$ cat src/rtl/instr_fetch.sv
// Instruction fetch stage: owns the PC, fetches words over a req/ack memory
// handshake and holds each instruction for the control unit until released.
module instr_fetch #(
    parameter logic [31:0] RESET_PC = 32'h0000_0000,
    parameter int          CNT_W    = 16
) (
    input  logic             clk,
    input  logic             rst_n,
    output logic             imem_req,
    output logic [31:0]      imem_addr,
    input  logic             imem_ack,
    input  logic [31:0]      imem_rdata,
    input  logic             stall,
    input  logic             branch_taken,
    input  logic [31:0]      branch_target,
    output logic [31:0]      instr,
    output logic [5:0]       opcode,
    output logic             instr_valid,
    output logic [31:0]      pc_out,
    output logic [31:0]      pc_plus4,
    output logic [CNT_W-1:0] fetch_count
);

    typedef enum logic [1:0] {
        IDLE  = 2'd0,
        FETCH = 2'd1,
        VALID = 2'd2
    } state_e;

    state_e             state_q;
    logic [31:0]        pc_q;
    logic [31:0]        instr_q;
    logic               instr_valid_q;
    logic [31:0]        pc_out_q;
    logic [CNT_W-1:0]   fetch_count_q;

    // NOTE: sequential state uses non-blocking assignments so every register
    // samples the pre-edge values of the others, independent of statement order.
    always_ff @(posedge clk or negedge rst_n) begin
        if (!rst_n) begin
            state_q       <= IDLE;
            pc_q          <= RESET_PC;
            instr_q       <= 32'h0000_0000;
            instr_valid_q <= 1'b0;
            pc_out_q      <= RESET_PC;
            fetch_count_q <= '0;
        end else begin
            unique case (state_q)
                IDLE: begin
                    state_q <= FETCH;
                end
                FETCH: begin
                    if (imem_ack) begin
                        state_q       <= VALID;
                        instr_q       <= imem_rdata;
                        pc_out_q      <= pc_q;
                        instr_valid_q <= 1'b1;
                        if (fetch_count_q != {CNT_W{1'b1}})
                            fetch_count_q <= fetch_count_q + CNT_W'(1);
                    end
                end
                VALID: begin
                    // Redirect outranks stall; the sequential address is never issued.
                    if (branch_taken) begin
                        pc_q          <= {branch_target[31:2], 2'b00};
                        instr_valid_q <= 1'b0;
                        state_q       <= FETCH;
                    end else if (!stall) begin
                        pc_q          <= pc_q + 32'd4;
                        instr_valid_q <= 1'b0;
                        state_q       <= FETCH;
                    end
                end
                default: begin
                    state_q <= IDLE;
                end
            endcase
        end
    end

    // Decoded from registered state only, so reset drops the request at once.
    assign imem_req    = (state_q == FETCH);
    assign imem_addr   = pc_q;
    assign instr       = instr_q;
    assign opcode      = instr_q[31:26];
    assign instr_valid = instr_valid_q;
    assign pc_out      = pc_out_q;
    assign pc_plus4    = pc_out_q + 32'd4;
    assign fetch_count = fetch_count_q;

endmodule

$ cat config.mk
export PLATFORM = ihp-sg13g2
export DESIGN_NAME = instr_fetch
export DESIGN_NICKNAME = d
export VERILOG_FILES = /design/src/rtl/instr_fetch.sv
export SDC_FILE = /design/constraint.sdc
export NUM_CORES = 1
export LEC_CHECK = 0
export BUFFER_PORTS_ARGS = -buffer_cell sg13g2_buf_2
export CAP_MARGIN = 20
export CORE_ASPECT_RATIO = 1.5
export CORE_MARGIN = 20
export CORE_UTILIZATION = 50
export DETAILED_ROUTE_END_ITERATION = 16
export HOLD_SLACK_MARGIN = 0.1
export PLACE_DENSITY = 0.9
export SYNTH_ARGS = -nofsm -noshare
export SYNTH_HDL_FRONTEND = slang
export SYNTH_SLANG_ARGS = --single-unit
$ cat constraint.sdc
create_clock -name clk -period 3.2 [get_ports clk]
set_clock_uncertainty 0.2 [all_clocks]
set_input_delay 0.48 -clock clk [delete_from_list [all_inputs] [get_ports clk]]
set_output_delay 0.48 -clock clk [all_outputs]
set_load 0.01 [all_outputs]
# Yosys cells after proc, flatten, opt, wreduce, memory -nomap -nowiden
# Index checks and enable logic that the tools add are counted.
# op_classes
add_sub_neg	3
n_eq_ne	6
n_mux	10
n_reduce_logical	7
# ops
cell	n
$add 32x3->32 const B	2
$mux 32	2
$add 16x1->16 const B	1
$ne 16x16->1 const B	1
$mux 2	3
$pmux 2 s3	1
$reduce_and 2->1	3
$reduce_and 3->1	2
$ne 2x1->1 const B	2
$mux 1	3
$ne 3x3->1 const B	1
$eq 2x1->1 const B	1
$eq 2x2->1 const B	1
$logic_not 2->1	1
$pmux 1 s2	1
$reduce_bool 2->1	1
# word_totals
reg_bits	115
input_bits	69
out_inout_bits	152
elab_cells	32

# Longest topological paths before layout
# Gate-level depths: netlist of the first run.
# logic_depth
depth_word	3
mapped_depth	8

# Worst setup path before layout of the first run
# No wires, ideal clock.
# synth_path
path_kind	reg-to-output
from	reg pc_out_q[3], in the netlist pc_out[3]
to	out pc_plus4[28]
t_arrival_ns	1.265
required_time_ns	2.520
slack_ns	1.255
stages_incl_launch_ff	7
n_path_buf	1
cell_sequence	dfrbpq_1 > nand4_1 > or3_1 > buf_4 > nor4_2 > nand4_1 > xnor2_1
# synth_via
elab_chain_len	1
# synth_lines
item	line_no	source
from (decl)	34	logic [31:0] pc_out_q;
from (signal assigned)	56	pc_out_q <= pc_q;
$add 32x3->32	88	assign pc_plus4 = pc_out_q + 32'd4;
to (decl)	20	output logic [31:0] pc_plus4,
# Every way passes these cells.

# Worst setup path after layout of the first run
# Ends and elaborated chain as after synthesis.

==> results of run 1 <==
==> timing repair <==
item	in CTS	in global routing
endpoints found under the hold margin	1	0
endpoints found under the setup margin	0	0
hold buffers	1	0
setup buffers	0	0
==> registers in the layout (all words and copies together), names as in the netlist <==
name,flops
instr,32
pc_out,30
state_q,2
fetch_count,16
instr_valid,1
imem_addr,30
==> how the worst max path moves through the flow <==
stage                         start      endpoint  slack (ns)  cells after the start
after detailed placement  pc_out[3]  pc_plus4[28]        0.85                      6
after global placement    pc_out[3]  pc_plus4[28]        0.90                      6
final                     pc_out[3]  pc_plus4[28]        0.51                      6
after floorplan           pc_out[3]  pc_plus4[28]        1.26                      6
after CTS                 pc_out[3]  pc_plus4[28]        0.48                      6
after global routing      pc_out[3]  pc_plus4[28]        0.33                      6
==> final cells by class <==
| class | instances | share of cell area |
|---|---|---|
| repair buffers | 267 | 0.180 |
| tie cells | 6 | 0.00335 |
| inverters | 25 | 0.0105 |
| multi-input cells | 396 | 0.330 |
| flip-flops and latches | 111 | 0.419 |
| clock inverters | 1 | 0.000419 |
| clock buffers | 17 | 0.0577 |
==> per-stage QoR <==
| step | setup WS, ns | hold WS (ns) | util |
|---|---|---|---|
| 2_1_floorplan | 1.26 | 0.0943 | - |
| 3_3_place_gp | 0.895 | 0.0802 | 0.615 |
| 3_5_place_dp | 0.847 | 0.0830 | 0.615 |
| 4_1_cts | 0.484 | 0.108 | 0.654 |
| 5_1_grt | 0.326 | 0.121 | 0.654 |
| 6_report | 0.510 | 0.107 | 0.654 |
==> cell usage in the layout (no fill, tap or decap), types with 2 or more instances in the layout <==
cell type,instances
buf_1,54
o21ai_1,60
and4_1,8
dfrbpq_1,111
buf_16,16
nand2b_1,12
buf_2,212
or3_1,2
a21oi_1,26
mux2_1,42
nand3_1,26
a221oi_1,3
nor4_1,5
nand2_1,52
xnor2_1,28
nor2_1,30
nor2b_1,6
a22oi_1,15
tielo,6
xor2_1,6
inv_1,26
or2_1,5
nand4_1,23
and3_1,7
or4_1,4
nor4_2,3
nor3_1,17
and2_1,6
a21o_1,3
nand3b_1,5
==> cell families after synthesis <==
kind of cell | synth area share
DFF | 0.530
buffers and inverters | 0.0520
and+or+nand+nor | 0.195
muxes | 0.0743
xor gates and xnor gates | 0.0481
AOI/OAI and AO/OA | 0.0999
other | 0.000708
==> layer usage <==
metal	global-route usage	vias to the layer above	wire length (um)
Metal5	0	-	0
Metal4	0.0117	0	1530
Metal3	0.143	182	10600
Metal2	0.274	2352	13800
Metal1	-	2607	-
==> critical path, cell delays in order, from the launching register on <==
cell      delay, ns
dfrbpq_1       0.25
nand4_1        0.33
or3_1          0.30
nor4_2         0.38
nand4_1        0.23
xnor2_1        0.13
buf_2          0.09
==> power groups by stage <==
stage | clock network [mW] | logic [mW] | registers [mW]
floorplan | 0 | 0.721 | 3.04
global placement | 0 | 1.61 | 3.00
detailed placement | 0 | 1.64 | 3.03
CTS | 1.14 | 1.66 | 3.02
global route | 1.19 | 1.78 | 3.09
finish | 1.13 | 1.64 | 3.02
==> impl_metrics.ini, run 1 <==
[status]
status = finished, violations left
violations = fanout limit

[clock_network]
tritoncts = done
numCtsBuffers = 17
path_clk_slew_ns = 0.03
htreeDepth = 4
clock_sinks = 111
clockRootBuffer = buf_8
clk_latency_ns = 0.29
cts_resized = 0
clockBufferDepth = 2

[timing]
fin_crit_sh = 0.841
tns_ns = 0
relSlewSlack = 0.819
hold_viol = 0
worstMarginPinSlew_ns = 0.455
slew_viol_final = 0
drv_fanout = 1
rsz0062_at_grt = no
fmax_ghz = 0.372
finalSetupViolations = 0
min_period_ns = 2.69

[setup_path]
critical_path_arrival_ns = 2.01
cp-end-kind = primary output
crit_fanout = 7
worstPathRequired_ns = 2.52
r2r_end = imem_addr[17]
reg2regPathDepth = 7
regToRegSetupSlack_ns = 1.24
start_kind = register
worstReg2RegStart = state_q[1]
path_class = register to primary output

[hold_path]
hold_class = register to register
hold_start = fetch_count[13]
hold_depth = 1
min_to = fetch_count[13]

[synth]
syn_avg_cell_area_um2 = 17.7
synth_commonest_cells = 111 x dfrbpq_1, 60 x o21ai_1, 52 x nand2_1, 43 x buf_1, 42 x mux2_1
synth.most_common_cell = dfrbpq_1
synthCells = 581
yosys.area.top_type = dfrbpq_1
syn_area_um2 = 10300
ys_types = 33
ys.flop_type = dfrbpq_1
yosys_warnings = 1
yosysSeqAreaShare = 0.530
synth_area_leaders = dfrbpq_1 53%, mux2_1 7.4%, o21ai_1 5.3%, xnor2_1 4.0%, nand2_1 3.7%
synth_top_area_frac = 0.530
ys_ff_latch = 111

[power]
intPower_mw = 4.16
peakVddDrop_v = 0.0106
total_power_mw = 5.79
power_density_nw_per_um2 = 446
total_leakage_power_nw = 522
comb_power_share = 0.282
switching_share = 0.282
pwr-share-clk = 0.196
seqPwrFrac = 0.522
p_switching_mw = 1.63

[drt]
vias = 5141
drt_iter0_markers = 347
wire_per_inst_um = 31.5
via_per_inst = 6.25
wl_um = 26000
drt_pass1_iterations = 4
ant_nets = 0
drc = 0

[run]
drv_cap = 0

[placed_design]
gp_congestion = 0.563
dp_cells = 804
hpwlAfterDp_um = 21000
dpl_cell_area_um2 = 12200
numPortBuffers = 212

[floorplan]
start_util = 0.517
core-area_um2 = 19800
rows = 45
die_h_um = 215
io_pins = 221
num_tap_cells = 0
die-area_um2 = 33800
die_x_um = 157

[grt]
grt_pass1_vias = 5090
track_usage = 0.103
antenna_found_initial = 0
grt_pass1_wl_um = 37900
grt_max_degree = 17
grt_remaining_overflow = 0

[final_layout]
nets = 893
drive_gt1_frac = 0.284
area_growth_pct = 26.6
final_area_um2 = 13000
diodes = 0
fin_cells = 823
multi_input_area_um2 = 4280
nFillCells = 965
ff_latch_area_um2 = 5440
Note: power is estimated with default switching activity, not from simulation.
==> inputs of run 2 (changes only) <==
CORE_UTILIZATION = 46   (was 50)
PLACE_DENSITY = 0.88   (was 0.9)
clock period = 2.3 ns   (was 3.2 ns; I/O delays follow)
==> run 2 against run 1 <==
  * The run still ends with fanout limit unresolved
  * Wire length up 13%
  * Setup slack got worse by 0.44 ns
  * First-iteration DRC count is 41% higher
  * Utilization shrank 0.90 points
  * Via count grew 11%
  * Critical path depth increased by 2
  * Total power rose by 43%
  * Clock power rose by 41%
  * Cell area rose by 7.3%
  * Combinational power rose by 48%
  * Critical endpoint unchanged
  * Largest cell class unchanged
  * Highest routed layer is now Metal5
==> impl_metrics.ini, run 2 (synthesized netlist as in run 1, its figures left out) <==
[drt]
highest_layer = Metal5
wire_per_inst_um = 33.1
metal3_length_um = 11600
wl_um = 29300
ant_nets = 0
wl_metal4_um = 1710
via_per_inst = 6.46
vias = 5723
drt-metal2-wl_um = 16000
drt_pass1_iterations = 4
drc = 0
drt_iter0_markers = 489

[placed_design]
gp_congestion = 0.601
dp_cells = 811
hpwlAfterDp_um = 21300
numPortBuffers = 212
dpl_cell_area_um2 = 12300

[floorplan]
die_h_um = 223
die-area_um2 = 36100
io_pins = 221
num_tap_cells = 0
rows = 47
core-area_um2 = 21600
die_x_um = 162
start_util = 0.475

[grt]
track_usage = 0.106
grt_pass1_wl_um = 41600
grt_remaining_overflow = 0
grt_max_degree = 17
grt_pass1_vias = 5322
antenna_found_initial = 0

[run]
drv_cap = 0

[clock_network]
clock_sinks = 111
clockBufferDepth = 2
path_clk_slew_ns = 0.03
numCtsBuffers = 17
clk_latency_ns = 0.30
htreeDepth = 4
clockRootBuffer = buf_8
tritoncts = done

[timing]
min_period_ns = 2.23
worstMarginPinSlew_ns = 0.427
hold_viol = 0
fin_crit_sh = 0.969
fmax_ghz = 0.449
tns_ns = 0
slew_viol_final = 0
relSlewSlack = 0.830
finalSetupViolations = 0
drv_fanout = 1

[final_layout]
largest_reg_flops = 32
drive_gt1_frac = 0.271
final_cell_mix = 215 x buf_2, 111 x dfrbpq_1, 62 x buf_1
layout_commonest_cell = buf_2
fin_cells = 886
final_area_um2 = 13900
diodes = 0
area_growth_pct = 35.8
nets = 956

[setup_path]
start_kind = register
critPathTopFamily = simple AND/OR/NAND/NOR gates
worstPathRequired_ns = 1.75
crit_path_start = pc_out[18]
critical_path_arrival_ns = 1.68
path_cells = and3_1, nand4_1, buf_2, nor4_2, buf_4, nand4_1, xnor2_1, buf_2
worstReg2RegStart = imem_addr[4]
critPathBufInv = 3
slowest_delay_ns = 0.25
crit_fanout = 7
critPathSlowestCell = dfrbpq_1
path_class = register to primary output
cp-end-kind = primary output

[status]
status = finished, violations left
violations = fanout limit

[power]
total_leakage_power_nw = 597
total_power_mw = 8.27
peakVddDrop_v = 0.0128
power_density_nw_per_um2 = 594

[hold_path]
hold_start = fetch_count[11]
hold_class = register to register
run 2: layout make-up:
type	count	area [um^2]
Clock inverter	1	5.44
Sequential cell	111	5440
Tie cell	6	43.5
Clock buffer	17	749
Inverter	25	136
Fill cell	1024	7650
Multi-Input combinational cell	396	4280
Timing Repair Buffer	330	3270
run 2: repair_timing:
item | CTS | global route
endpoints found under the setup margin | 4 | 4
resized for setup | 1 | 2
setup buffers | 1 | 5
hold buffers | 51 | 0
hold endpoints to repair | 52 | 0
pin swaps | 1 | 4
run 2: where the power goes:
part           internal (mW)  total [mW]  switching [mW]
Sequential              3.67        4.26           0.586
Combinational           1.14        2.42            1.28
Clock                   1.04        1.59           0.548
run 2: final timing paths:
kind                       cells past startpoint              end  slack (ns)
max                                            8     pc_plus4[28]        0.07
max reg2reg                                    6    imem_addr[18]        0.43
min reg2reg                                    1  fetch_count[11]        0.11
min                                            1  fetch_count[11]        0.11
max in group asynchronous                      5        instr[21]        0.78
min in group asynchronous                      2       state_q[0]        0.45
run 2: stage by stage:
stage,utilization,hold WS [ns],worst slack [ns]
2_1_floorplan,-,0.0943,0.490
3_3_place_gp,0.569,0.0810,0.320
3_5_place_dp,0.569,0.0842,0.257
4_1_cts,0.643,0.102,0.0649
5_1_grt,0.645,0.100,-0.0357
6_report,0.645,0.106,0.0712
run 2: metal layers:
metal / GRT usage / vias to the layer above
Metal4: 0.00753 / 2
Metal3: 0.142 / 243
Metal1: - / 2721
Metal2: 0.296 / 2757
Metal5: 0 / -
run 2: worst register-to-register path, delay by kind of cell, from the launching register on:
family	cells	stage delay [ns]
flip-flops	1	0.25
buffers and inverters	1	0.20
AND/OR/NAND/NOR	5	1.10
